--- src/rtl/lsu_pkg.sv ---
// Shared definitions for the load/store unit: FSM state encoding, RV32
// load/store width codes and the access legality helpers.
package lsu_pkg;

    // FSM state encoding
    localparam logic [2:0] S_IDLE      = 3'd0;
    localparam logic [2:0] S_READ      = 3'd1;
    localparam logic [2:0] S_RMW_READ  = 3'd2;
    localparam logic [2:0] S_RMW_WRITE = 3'd3;
    localparam logic [2:0] S_WRITE     = 3'd4;
    localparam logic [2:0] S_DONE      = 3'd5;

    // RV32 func3 width/sign codes
    localparam logic [2:0] F3_B  = 3'b000;
    localparam logic [2:0] F3_H  = 3'b001;
    localparam logic [2:0] F3_W  = 3'b010;
    localparam logic [2:0] F3_BU = 3'b100;
    localparam logic [2:0] F3_HU = 3'b101;

    // Stores only know B/H/W; loads additionally have the unsigned variants.
    function automatic logic func3_legal(input logic is_store, input logic [2:0] f3);
        logic ok;
        if (is_store)
            ok = (f3 == F3_B) || (f3 == F3_H) || (f3 == F3_W);
        else
            ok = (f3 == F3_B) || (f3 == F3_H) || (f3 == F3_W) ||
                 (f3 == F3_BU) || (f3 == F3_HU);
        return ok;
    endfunction

    // Halfwords need an even address, words a 4-byte aligned one.
    function automatic logic misaligned(input logic [2:0] f3, input logic [1:0] lo);
        logic bad;
        case (f3)
            F3_H, F3_HU: bad = lo[0];
            F3_W:        bad = (lo != 2'b00);
            default:     bad = 1'b0;
        endcase
        return bad;
    endfunction

endpackage

--- src/rtl/lsu_byte_lane.sv ---
// Lane steering for the load/store unit: picks and extends the addressed
// byte/half of a loaded word, and merges sub-word store data into a word.
module lsu_byte_lane
    import lsu_pkg::*;
(
    input  logic [2:0]  func3,
    input  logic [1:0]  byte_offset,
    input  logic [31:0] read_word,
    input  logic [31:0] store_data,
    output logic [31:0] load_value,
    output logic [31:0] merged_word
);

    logic [7:0]  sel_byte;
    logic [15:0] sel_half;

    // Select the addressed byte and halfword of the memory word (little-endian)
    always_comb begin
        sel_byte = read_word[7:0];
        case (byte_offset)
            2'd0: sel_byte = read_word[7:0];
            2'd1: sel_byte = read_word[15:8];
            2'd2: sel_byte = read_word[23:16];
            2'd3: sel_byte = read_word[31:24];
            default: sel_byte = read_word[7:0];
        endcase
        sel_half = byte_offset[1] ? read_word[31:16] : read_word[15:0];
    end

    // Sign- or zero-extend the selected lane to 32 bits
    always_comb begin
        load_value = read_word;
        case (func3)
            F3_B:    load_value = {{24{sel_byte[7]}}, sel_byte};
            F3_BU:   load_value = {24'h0, sel_byte};
            F3_H:    load_value = {{16{sel_half[15]}}, sel_half};
            F3_HU:   load_value = {16'h0, sel_half};
            default: load_value = read_word;
        endcase
    end

    // Replace the addressed byte/half of the read word with the store data
    always_comb begin
        merged_word = read_word;
        case (func3)
            F3_B: begin
                case (byte_offset)
                    2'd0: merged_word[7:0]   = store_data[7:0];
                    2'd1: merged_word[15:8]  = store_data[7:0];
                    2'd2: merged_word[23:16] = store_data[7:0];
                    2'd3: merged_word[31:24] = store_data[7:0];
                    default: merged_word = read_word;
                endcase
            end
            F3_H: begin
                if (byte_offset[1])
                    merged_word[31:16] = store_data[15:0];
                else
                    merged_word[15:0]  = store_data[15:0];
            end
            default: merged_word = store_data;
        endcase
    end

endmodule

--- src/rtl/load_store_unit.sv ---
// RV32 load/store unit in front of a word-wide data memory. Sub-word stores
// are done as read-modify-write. The pipeline is held via stall until the
// access reaches DONE, which lasts one cycle.
//
// Memory handshake: dmem_read / dmem_write act as valid and stay high until
// the transfer completes; dmem_busywait low acts as ready. A transfer
// completes at a posedge where the request is high and dmem_busywait is low.
// dmem_read and dmem_write are never high together.
module load_store_unit
    import lsu_pkg::*;
(
    input  logic        clock,
    input  logic        reset,
    input  logic        mem_read,
    input  logic        mem_write,
    input  logic [2:0]  func3,
    input  logic [31:0] address,
    input  logic [31:0] writedata,
    output logic        stall,
    output logic [31:0] loaddata,
    output logic        access_error,
    output logic        dmem_read,
    output logic        dmem_write,
    output logic [5:0]  dmem_address,
    output logic [31:0] dmem_writedata,
    input  logic [31:0] dmem_readdata,
    input  logic        dmem_busywait,
    output logic [2:0]  debug_state
);

    logic [2:0]  state;
    logic [2:0]  state_next;
    logic [31:0] merge_q;
    logic [31:0] lane_load;
    logic [31:0] lane_merged;
    logic        req;
    logic        req_error;
    logic        xfer_done;
    logic        unused_addr_hi;

    // Only a 64-word window is addressed; the upper address bits are ignored.
    assign unused_addr_hi = ^address[31:8];

    assign req       = mem_read | mem_write;
    assign req_error = (mem_read & mem_write)
                     | ~func3_legal(mem_write, func3)
                     | misaligned(func3, address[1:0]);

    assign dmem_read      = (state == S_READ) || (state == S_RMW_READ);
    assign dmem_write     = (state == S_WRITE) || (state == S_RMW_WRITE);
    assign dmem_address   = address[7:2];
    assign dmem_writedata = (state == S_RMW_WRITE) ? merge_q : writedata;
    assign xfer_done      = (dmem_read | dmem_write) & ~dmem_busywait;

    assign stall       = req & (state != S_DONE);
    assign debug_state = state;

    lsu_byte_lane u_lane (
        .func3       (func3),
        .byte_offset (address[1:0]),
        .read_word   (dmem_readdata),
        .store_data  (writedata),
        .load_value  (lane_load),
        .merged_word (lane_merged)
    );

    // Next-state decode: errors short-circuit to DONE, sub-word stores go RMW
    always_comb begin
        state_next = state;
        case (state)
            S_IDLE: begin
                if (req) begin
                    if (req_error)
                        state_next = S_DONE;
                    else if (mem_read)
                        state_next = S_READ;
                    else if (func3 == F3_W)
                        state_next = S_WRITE;
                    else
                        state_next = S_RMW_READ;
                end
            end
            S_READ:      if (xfer_done) state_next = S_DONE;
            S_RMW_READ:  if (xfer_done) state_next = S_RMW_WRITE;
            S_RMW_WRITE: if (xfer_done) state_next = S_DONE;
            S_WRITE:     if (xfer_done) state_next = S_DONE;
            S_DONE:      state_next = S_IDLE;
            default:     state_next = S_IDLE;
        endcase
    end

    // State register; reset abandons any access in flight
    always_ff @(posedge clock or negedge reset) begin
        if (!reset)
            state <= S_IDLE;
        else
            state <= state_next;
    end

    // Result, error flag and RMW merge registers
    always_ff @(posedge clock or negedge reset) begin
        if (!reset) begin
            loaddata     <= '0;
            access_error <= 1'b0;
            merge_q      <= '0;
        end else begin
            // High only for the DONE cycle that follows a rejected request.
            access_error <= (state == S_IDLE) && req && req_error;
            // A rejected request with mem_read set counts as an errored load.
            if ((state == S_READ) && xfer_done)
                loaddata <= lane_load;
            else if ((state == S_IDLE) && mem_read && req_error)
                loaddata <= '0;
            if ((state == S_RMW_READ) && xfer_done)
                merge_q <= lane_merged;
        end
    end

endmodule

--- config.mk ---
export PLATFORM = ihp-sg13g2
export DESIGN_NAME = load_store_unit
export DESIGN_NICKNAME = d
export VERILOG_FILES = /design/src/rtl/lsu_pkg.sv /design/src/rtl/lsu_byte_lane.sv /design/src/rtl/load_store_unit.sv
export SDC_FILE = /design/constraint.sdc
export NUM_CORES = 1
export LEC_CHECK = 0
export ABC_CLOCK_PERIOD_IN_PS = 1200
export BUFFER_PORTS_ARGS = -buffer_cell sg13g2_buf_2
export CAP_MARGIN = 10
export CELL_PAD_IN_SITES_DETAIL_PLACEMENT = 1
export CELL_PAD_IN_SITES_GLOBAL_PLACEMENT = 2
export CORE_MARGIN = 24
export CORE_UTILIZATION = 32
export DETAILED_ROUTE_END_ITERATION = 8
export PLACE_DENSITY_LB_ADDON = 0.1
export SETUP_SLACK_MARGIN = 0.2
export SLEW_MARGIN = 20
export SYNTH_ARGS = -nofsm -noshare
export SYNTH_HDL_FRONTEND = slang
export SYNTH_HIERARCHICAL = 1
export SYNTH_SLANG_ARGS = --single-unit
--- constraint.sdc ---
create_clock -name clock -period 1.2 [get_ports clock]
set_clock_uncertainty 0.1 [all_clocks]
set_input_delay 0.06 -clock clock [delete_from_list [all_inputs] [get_ports clock]]
set_output_delay 0.06 -clock clock [all_outputs]
set_load 0.03 [all_outputs]
Word level (Yosys, flattened, before mapping)
Cells that the tools add are included.
{"block": "word_totals", "register_bits": 68, "inputBits": 104, "out_inout_bits": 77, "elab_cells": 70}
{"block": "classes", "eq_ne": 15, "n_mux": 22, "bitwise": 9, "n_reduce_logical": 20}
{"operator": "$pmux W32 S4", "count": 1}
{"operator": "$mux W32", "count": 3}
{"operator": "$pmux W32 S2", "count": 1}
{"operator": "$mux W16", "count": 3}
{"operator": "$mux W8", "count": 4}
{"operator": "$pmux W8 S4", "count": 1}
{"operator": "$mux W3", "count": 6}
{"operator": "$eq A3 B2 Y1 const B", "count": 3}
{"operator": "$eq A3 B3 Y1 const B", "count": 3}
{"operator": "$pmux W3 S3", "count": 1}
{"operator": "$eq A3 B1 Y1 const B", "count": 2}
{"operator": "$logic_and A1 B1 Y1", "count": 6}
{"operator": "$logic_not A3 Y1", "count": 2}
{"operator": "$logic_or A1 B1 Y1", "count": 6}
{"operator": "$eq A2 B2 Y1 const B", "count": 2}
{"operator": "$ne A2 B2 Y1 const B", "count": 2}
{"operator": "$or A1 B1 Y1", "count": 4}
{"operator": "$reduce_bool A2 Y1", "count": 2}
{"operator": "$and A1 B1 Y1", "count": 3}
{"operator": "$ne A3 B3 Y1 const B", "count": 1}
{"operator": "$reduce_and A3 Y1", "count": 1}
{"operator": "$reduce_or A3 Y1", "count": 1}
{"operator": "$eq A2 B1 Y1 const B", "count": 1}
{"operator": "$logic_not A2 Y1", "count": 1}
{"operator": "5 further kinds", "count": 6}

Longest topological paths before layout
Gate-level depths: netlist of run 1.
{"block": "logic_depth", "ltp_word": 12, "mapped_depth": 8}

Hierarchy
The synthesis of run 1 kept the hierarchy.
{"mod": "load_store_unit", "n_inst": 1, "cells_each": 303, "area_each_um2": 5975.3, "seq_area_each_um2": 3331.2}
{"mod": "lsu_byte_lane", "n_inst": 1, "cells_each": 220, "area_each_um2": 2225.1, "seq_area_each_um2": 0.0}

Least setup slack after synthesis of run 1
No wires, ideal clock.
{"block": "synth_path", "path_kind": "register to output", "from": "register state[2] (netlist: debug_state[2])", "to": "output port dmem_writedata[10]", "t_arrival_ns": 1.036, "path_slack_ns": 0.004, "stages_incl_launch_ff": 6, "n_path_buf": 2, "cell_sequence": "dfrbpq_1 inv_1 nand3_1 buf_1 buf_2 mux2_1"}
{"block": "synth_via", "elab_chain_cells": 2}
{"item": "start: declaration", "line_no": "load_store_unit.sv:31", "text": "logic [2:0] state;"}
{"item": "start signal: assignment", "line_no": "load_store_unit.sv:97", "text": "state <= state_next;"}
{"item": "$eq A3 B2 Y1", "line_no": "load_store_unit.sv:52", "text": "assign dmem_writedata = (state == S_RMW_WRITE) ? merge_q : writedata;"}
{"item": "$mux W32", "line_no": "load_store_unit.sv:52"}
{"item": "end: declaration", "line_no": "load_store_unit.sv:25", "text": "output logic [31:0] dmem_writedata,"}
Every way passes these cells.

Worst setup path in the final report of run 1
Same ends and word-level chain as after synthesis.

==> flow_summary.yaml, run 1 <==
run:
  maxCapViolCount: 0
logic_synthesis:
  synthTopCellsByArea: "dfrbpq_1, mux2_1, a22oi_1"
  syn_avg_cell_area_um2: 15.68
  synth_cell_types: 27
  synth_top_cell_area_share_pct: 40.62
  syn_nets: 627
  ys_seq_area_share_pct: 40.62
  synth_ff_type: "dfrbpq_1"
  synthesis.instances: 523
  syn_area_mm2: 0.008203
  yosysTopAreaCell: "dfrbpq_1"
  ys_ff_latch: 68
  ys_warn_count: 4
cells_and_area:
  area_growth_pct: 54.72
  fillers: 1653
  multi_input_area_mm2: 0.004396
  stdcell_count: 814
  final_common_cell: "buf_2"
  diodes: 0
  final_cell_area_mm2: 0.01269
  layout_common_cells: "buf_2, nand2_1, a22oi_1"
  layout-drive-gt1-share_pct: 31.70
  nNetsFinal: 908
  final_util_pct: 51.23
  seqCellArea_mm2: 0.003337
placed_design:
  post_dp_cell_area_mm2: 0.01008
  dp_cells: 710
  dpl.hpwl_um: 21860
  portBuffers: 144
  place.gp.congestion: 0.5712
global_routing:
  antenna_found_initial: 0
  grt_max_degree: 17
  grt-ovfl-total: 0
  grt_pass1_wl_um: 41080
  grt_pass1_vias: 5446
  grt.total_usage_pct: 8.603
clock_tree:
  clockBufferDepth: 2
  ctsHtreeMaxLevel: 4
  clkSinkCount: 68
  cts.reportedPaths.clkPinSlew_ns: 0.03
  cts-root-buf: "buf_8"
  clk_latency_ns: 0.29
  cts_tree: "done"
  cts_buffers: 17
routing:
  drc_errors: 0
  drt_iter0_drc: 250
  antenna_left: 0
  vias: 4876
  wire_per_inst_um: 34.44
  drtPass1Iterations: 4
  viasPerCell: 5.990
  routed_wl_um: 28030
die:
  taps: 0
  initial_core_util_pct: 33.11
  coreArea_mm2: 0.02477
  placementRows: 41
  die_area_mm2: 0.04331
  dieWidth_um: 208.1
  die_h_um: 208.1
  io_pins: 181
timing:
  period_share_pct: 104.2
  slew_viol_final: 0
  hold_viol_final: 1
  slew_headroom_pct: 89.67
  tns_ns: -1.397
  final-setup-viol-count: 41
  min_period_ns: 1.250
  rsz0062_at_grt: "true"
  drv_fanout: 1
  fin_hold_ws_ns: -0.008993
  max_freq_mhz: 799.7
  worstMarginPinSlew_ns: 0.2590
  fin_ws_ns: -0.05042
setup_path:
  critPathLaunchType: "register"
  cp.arrival_ns: 1.09
  path_max_fanout: 8
  crit_type: "reg2out"
  required_ns: 1.04
  cp-end-kind: "output port"
power:
  power_mw: 10.85
  peakVddDrop_uv: 14640
  p_leak_nw: 801.7
  power_per_cell_area_mw_per_mm2: 854.8
outcome:
  status: "complete, but fails checks"
  violations: "hold timing, fanout limit, setup timing"
worst_hold_path:
  min_path_type: "in2reg"
kinds of logic after synthesis:
| kind of cell | Yosys count | share of synthesized area (%) |
|---|---|---|
| XOR/XNOR | 1 | 0.1770 |
| AND/OR/NAND/NOR | 160 | 15.73 |
| flip-flops | 68 | 40.62 |
| buffers and inverters | 73 | 6.704 |
| multiplexers | 88 | 19.47 |
| AO/OA/AOI/OAI | 133 | 17.29 |
path summary, 6_finish.rpt:
check	from	to	slack, ns	cells past startpoint
worst max-delay path	debug_state[2]	dmem_writedata[10]	-0.05	6
worst min-delay path	mem_write	access_error	-0.009	3
worst max register to register	debug_state[2]	loaddata[13]	-0.03	7
worst min register to register	loaddata[5]	loaddata[5]	0.19	2
max in group asynchronous	reset	debug_state[0]	0.39	4
min in group asynchronous	reset	merge_q[1]	0.30	2
power by group:
group	internal, mW	switching (mW)	total [mW]
clock	2.02	0.861	2.88
sequential	4.39	0.301	4.69
combinational	1.49	1.79	3.28
layer usage:
metal / GRT usage (%) / routed length, um / vias to the layer above
Metal3: 14.62 / 13240 / 57
Metal1: - / - / 2466
Metal5: 0 / 0 / -
Metal2: 20.35 / 14440 / 2353
Metal4: 0.04110 / 360 / 0
cell usage after synthesis, types with 4 or more instances:
cell type,number
a21o_1,11
a21oi_1,23
a221oi_1,8
a22oi_1,66
buf_1,23
buf_2,13
buf_4,7
dfrbpq_1,68
inv_1,30
mux2_1,88
nand2_1,98
nand2b_1,15
nor2_1,19
nor2b_1,9
o21ai_1,23
or2_1,4
worst max-delay path: stages (launching register included):
cell and delay [ns]:
dfrbpq_2 0.20, inv_4 0.03, nand3_1 0.10, buf_8 0.14, buf_16 0.09, mux2_2 0.15, buf_8 0.09
timing repair:
item / 4_1_cts / 5_1_grt
endpoints found under the setup margin: 96 / 104
gates resized for setup: 85 / 15
setup buffers: 10 / 5
pin swaps: 2 / 3
endpoints found under the hold margin: 54 / 1
hold buffers: 59 / 1
flip-flops by register name, summed over array words and instances, names as in the netlist:
register,count
loaddata,32
merge_q,32
access_error,1
debug_state,3
metrics by stage:
stage          setup slack, ns  hold WS [ns]
2_1_floorplan           0.1948       0.05701
3_5_place_dp         -0.003508       0.02012
4_1_cts               -0.06907      -0.03624
5_1_grt                -0.1043      0.004933
6_report              -0.05042     -0.008993
3_3_place_gp           0.01656       0.02012
final cells by class:
cell class              count  area share [%]
clock inverters            12          0.5147
multi-input cells         382           34.64
flip-flops and latches     68           26.29
inverters                  30           1.330
repair buffers            305           31.32
clock buffers              17           5.904
Note: power is estimated with default switching activity, not from simulation.
==> run 2: changes to the inputs <==
HOLD_SLACK_MARGIN = 0.15   (was unset)
==> flow_summary.yaml, run 2 (same netlist as run 1, synthesis figures left out) <==
timing:
  slew_viol_final: 0
  hold_viol_final: 0
  period_share_pct: 105.3
  tns_ns: -1.642
  min_period_ns: 1.263
  drv_fanout: 1
  worstMarginPinSlew_ns: 0.2449
  rsz0062_at_grt: "true"
  max_freq_mhz: 791.6
  fin_ws_ns: -0.06324
  slew_headroom_pct: 90.23
  final-setup-viol-count: 52
routing:
  viasPerCell: 5.909
  drc_errors: 0
  metal2_length_um: 14980
  antenna_left: 0
  dr_wl_metal4_um: 484
  drt_iter0_drc: 275
  wl_metal3_um: 13840
  routed_wl_um: 29300
  vias: 4981
  drtPass1Iterations: 4
  wire_per_inst_um: 34.76
cells_and_area:
  layout-drive-gt1-share_pct: 32.38
  stdcell_count: 843
  nNetsFinal: 937
  seqCellArea_mm2: 0.003337
  multi_input_area_mm2: 0.004425
  fillers: 1614
  area_growth_pct: 62.93
  final_common_cell: "buf_2"
  diodes: 0
  layout_common_cells: "buf_2, nand2_1, dlygate4sd3_1"
  final_util_pct: 53.95
die:
  die_h_um: 208.1
  taps: 0
  initial_core_util_pct: 33.11
  die_area_mm2: 0.04331
  coreArea_mm2: 0.02477
  io_pins: 181
  dieWidth_um: 208.1
  placementRows: 41
run:
  maxCapViolCount: 0
clock_tree:
  ctsHtreeMaxLevel: 4
  cts_buffers: 17
  clk_latency_ns: 0.29
  cts-root-buf: "buf_8"
  clockBufferDepth: 2
  clkSinkCount: 68
  cts_tree: "done"
  cts.reportedPaths.clkPinSlew_ns: 0.03
outcome:
  status: "complete, but fails checks"
  violations: "fanout limit, setup timing"
setup_path:
  required_ns: 1.27
  r2r-end: "loaddata[2]"
  rr_startpoint: "debug_state[2]"
  r2r_setup_slack_ns: -0.06
  crit_type: "reg2reg"
  cp.arrival_ns: 1.34
  cp-end-kind: "register"
  path_max_fanout: 7
  reg2reg_depth: 9
  critPathLaunchType: "register"
power:
  peakVddDrop_uv: 18820
  p_leak_nw: 773.8
  power_per_cell_area_mw_per_mm2: 838.0
global_routing:
  grt-ovfl-total: 0
  grt_pass1_wl_um: 42290
  grt_max_degree: 17
  antenna_found_initial: 0
  grt_pass1_vias: 5578
  grt.total_usage_pct: 8.861
worst_hold_path:
  min_path_type: "in2reg"
  worstHoldStart: "func3[0]"
  hold_depth: 6
  whs_endpoint: "loaddata[7]"
placed_design:
  dpl.hpwl_um: 21860
  portBuffers: 144
  dp_cells: 710
  place.gp.congestion: 0.5712
==> run 2: through the flow <==
| step | hold WS (ns) | setup WS (ns) | instance area (um^2) | power [mW] |
|---|---|---|---|---|
| after detailed placement | 0.02012 | -0.003508 | 10080 | 7.621 |
| after floorplan | 0.05701 | 0.1948 | 8373 | 6.406 |
| after CTS | 0.1080 | -0.06907 | 12920 | 10.93 |
| after global placement | 0.02012 | 0.01656 | 10080 | 7.569 |
| final | 0.1232 | -0.06324 | 13360 | 11.20 |
| after global routing | 0.1507 | -0.1048 | 13360 | 11.70 |
==> run 2: worst max path at each step <==
stage	from	end	slack, ns	cells past startpoint
3_3_place_gp	address[1]	merge_q[14]	0.02	8
3_5_place_dp	func3[0]	loaddata[1]	-0.004	7
5_1_grt	debug_state[2]	loaddata[7]	-0.10	9
6_report	debug_state[2]	loaddata[2]	-0.06	9
4_1_cts	debug_state[2]	dmem_writedata[11]	-0.07	6
2_1_floorplan	debug_state[2]	loaddata[0]	0.19	6
==> run 2: power breakdown <==
group,total [mW],internal (mW),switching (mW)
logic,3.62,1.75,1.87
clock network,2.89,2.02,0.867
registers,4.69,4.39,0.307
==> run 2: metal layers <==
layer	global-route usage [%]	vias to the layer above	share of wire (%)
Metal5	0	-	0
Metal3	15.17	71	47
Metal4	0.07193	0	1.7
Metal1	-	2528	-
Metal2	20.78	2382	51
==> run 2: timing repair <==
action | CTS | global route
gates resized for setup | 85 | 49
setup endpoints to repair | 96 | 105
hold endpoints to repair | 95 | 9
pin swaps | 2 | 15
hold buffers | 81 | 1
setup buffers | 10 | 13
==> run 2: worst max-delay path: stages, from the launching register on <==
cell      delay, ns
dfrbpq_2       0.20
buf_1          0.09
buf_8          0.09
nand2b_2       0.11
or3_2          0.20
buf_8          0.10
buf_2          0.08
buf_2          0.08
nand2_1        0.04
a22oi_1        0.05
==> run 2: area by class of cell <==
cell class | instances | area share [%]
clock buffers | 17 | 5.607
clock inverters | 12 | 0.4887
inverters | 30 | 1.263
multi-input cells | 382 | 33.11
flip-flops and latches | 68 | 24.97
repair buffers | 334 | 34.56
==> run 3: changes to the inputs <==
ABC_AREA = 1   (was unset)
==> flow_summary.yaml, run 3 <==
outcome:
  status: "complete, but fails checks"
  violations: "fanout limit, setup timing"
clock_tree:
  clk_latency_ns: 0.30
  cts_buffers: 17
  cts.reportedPaths.clkPinSlew_ns: 0.03
  cts_tree: "done"
  cts-root-buf: "buf_8"
  clkSinkCount: 68
  clockBufferDepth: 2
  ctsHtreeMaxLevel: 4
routing:
  drtPass1Iterations: 4
  drt_iter0_drc: 275
  routed_wl_um: 30730
  antenna_left: 0
  highest_layer: "Metal4"
  wl_metal3_um: 13540
  drc_errors: 0
  viasPerCell: 5.696
  metal2_length_um: 16840
  wire_per_inst_um: 33.26
  dr_wl_metal4_um: 346
  vias: 5263
logic_synthesis:
  syn_avg_cell_area_um2: 14.29
  synth_common_cells: "nand2_1, nand3_1, dfrbpq_1"
  ys_warn_count: 4
  synthMostInstantiatedCell: "nand2_1"
  synthTopCellsByArea: "dfrbpq_1, nand2_1, mux2_1"
  synth_cell_types: 23
  synthesis.instances: 597
  synth_top_cell_area_share_pct: 39.06
  yosysTopAreaCell: "dfrbpq_1"
  ys_ff_latch: 68
  ys_seq_area_share_pct: 39.06
  synth_ff_type: "dfrbpq_1"
  syn_nets: 701
  syn_area_mm2: 0.008529
power:
  peakVddDrop_uv: 14290
  clkPwrFrac_pct: 25.1
  power_per_cell_area_mw_per_mm2: 845.4
  p_sw_share_pct: 27.46
  power_frac_comb_pct: 34.2
  p_leak_nw: 814.2
  p_seq_share_pct: 40.8
  p_int_mw: 8.397
  p_switching_mw: 3.179
placed_design:
  place.gp.congestion: 0.5422
  post_dp_cell_area_mm2: 0.01016
  portBuffers: 144
  dp_cells: 790
  dpl.hpwl_um: 22470
  pre_cts_ws_ns: -0.1380
setup_path:
  cp-end-kind: "register"
  cp.arrival_ns: 1.47
  cpLargestDelayFamily: "buffers and inverters"
  r2r_setup_slack_ns: -0.19
  r2r-end: "debug_state[0]"
  path_buf_inv: 9
  crit_type: "reg2reg"
  reg2reg_depth: 16
  required_ns: 1.28
  crit_top_cell: "buf_2"
  rr_startpoint: "debug_state[0]"
  worstPathCellList: "inv_4, nor2_2, buf_2, buf_1, buf_1, buf_2, buf_2, buf_2, buf_1, buf_2, a21oi_2, nand2_2, nor2b_1, nand2_1, nand2_1, nand2_1"
  cpPeakStageDelay_ns: 0.20
  path_max_fanout: 3
  critPathLaunchType: "register"
  crit_slowest_cell: "dfrbpq_2"
global_routing:
  grt.total_usage_pct: 9.147
  antenna_found_initial: 0
  grt_pass1_vias: 5871
  grt_max_degree: 17
  grt_pass1_wl_um: 45140
  grt-ovfl-total: 0
worst_hold_path:
  min_path_type: "in2reg"
  hold_depth: 8
  worstHoldStart: "mem_read"
  whs_endpoint: "debug_state[1]"
cells_and_area:
  nNetsFinal: 1018
  diodes: 0
  layout_common_cells: "nand2_1, buf_2, nand3_1"
  layout-drive-gt1-share_pct: 31.28
  final_cell_area_mm2: 0.01369
  final_util_pct: 52.85
  area_growth_pct: 60.54
  final_common_cell: "nand2_1"
  stdcell_count: 924
timing:
  tns_ns: -9.983
  hold_viol_final: 0
  max_freq_mhz: 718.9
  slew_viol_final: 0
  slew_headroom_pct: 86.48
  period_share_pct: 115.9
  worstMarginPinSlew_ns: 0.3390
  fin_ws_ns: -0.1910
  rsz0062_at_grt: "true"
  min_period_ns: 1.391
  final-setup-viol-count: 101
  drv_fanout: 1
die:
  placementRows: 42
  io_pins: 181
  initial_core_util_pct: 32.92
  die_area_mm2: 0.04463
  coreArea_mm2: 0.02591
  die_h_um: 211.3
  dieWidth_um: 211.3
  taps: 0
run:
  maxCapViolCount: 0
run 3: changes by cell type after synthesis, moves of 16 or more:
cell | before | now
a21oi_1 | 23 | 7
nand3_1 | 2 | 85
nand2_2 | 0 | 23
a22oi_1 | 66 | 22
nand2_1 | 98 | 199
mux2_1 | 88 | 64
run 3: worst max path at each step:
stage / depth (start not counted) / end / start / slack (ns)
floorplan: 9 / loaddata[10] / debug_state[0] / 0.15
global placement: 9 / merge_q[22] / func3[0] / -0.008
detailed placement: 10 / loaddata[1] / debug_state[0] / -0.14
CTS: 7 / dmem_writedata[4] / debug_state[0] / -0.11
global route: 16 / debug_state[0] / debug_state[0] / -0.32
finish: 16 / debug_state[0] / debug_state[0] / -0.19
run 3: worst min-delay path: stages:
cell and delay (ns):
buf_2 0.07, nor2_1 0.04, nor2b_1 0.06, nor2_1 0.05, nand3_1 0.04, nand2_1 0.06, nand2_1 0.04, nand2_1 0.04
run 3: logic make-up (layout without fill, tap and decap cells):
| group | Yosys count | count (layout) | share of synthesized area, % |
|---|---|---|---|
| flip-flops | 68 | 68 | 39.06 |
| AO/OA/AOI/OAI | 50 | 50 | 5.777 |
| multiplexers | 64 | 64 | 13.62 |
| AND/OR/NAND/NOR | 345 | 345 | 32.87 |
| buffers and inverters | 70 | 397 | 8.680 |
run 3: cell type report:
cell class,instances,area [um^2]
clock inverter,12,65.32
clock buffer,17,749.3
multi-input combinational,459,4541
fill,1753,12220
sequential,68,3337
timing repair buffer,332,4756
inverter,36,244.9
run 3: what timing repair did:
action                                 in CTS  in global routing
endpoints found under the hold margin      98                  5
cloned                                      0                  0
hold buffers                               79                  1
setup endpoints to repair                  98                105
pin swaps                                  17                 17
setup buffers                              21                  5
gates resized for setup                   126                 35
run 3: power groups by stage:
| stage | clock [mW] | combinational, mW | sequential, mW |
|---|---|---|---|
| 2_1_floorplan | 0 | 1.50 | 5.06 |
| 6_report | 2.90 | 3.95 | 4.72 |
| 3_3_place_gp | 0 | 2.78 | 4.75 |
| 3_5_place_dp | 0 | 2.83 | 4.76 |
| 4_1_cts | 2.94 | 3.63 | 4.72 |
| 5_1_grt | 3.04 | 4.27 | 4.79 |
run 3: layer usage:
layer | vias up | global-route usage, %
Metal5 | - | 0
Metal3 | 44 | 14.33
Metal1 | 2677 | -
Metal2 | 2542 | 23.05
Metal4 | 0 | 0.1567
run 3: per-stage QoR:
step	hold WS, ns	power [mW]
global route	0.09568	12.10
CTS	0.07321	11.29
floorplan	0.05701	6.567
global placement	0.02012	7.529
detailed placement	0.02012	7.586
finish	0.08607	11.58
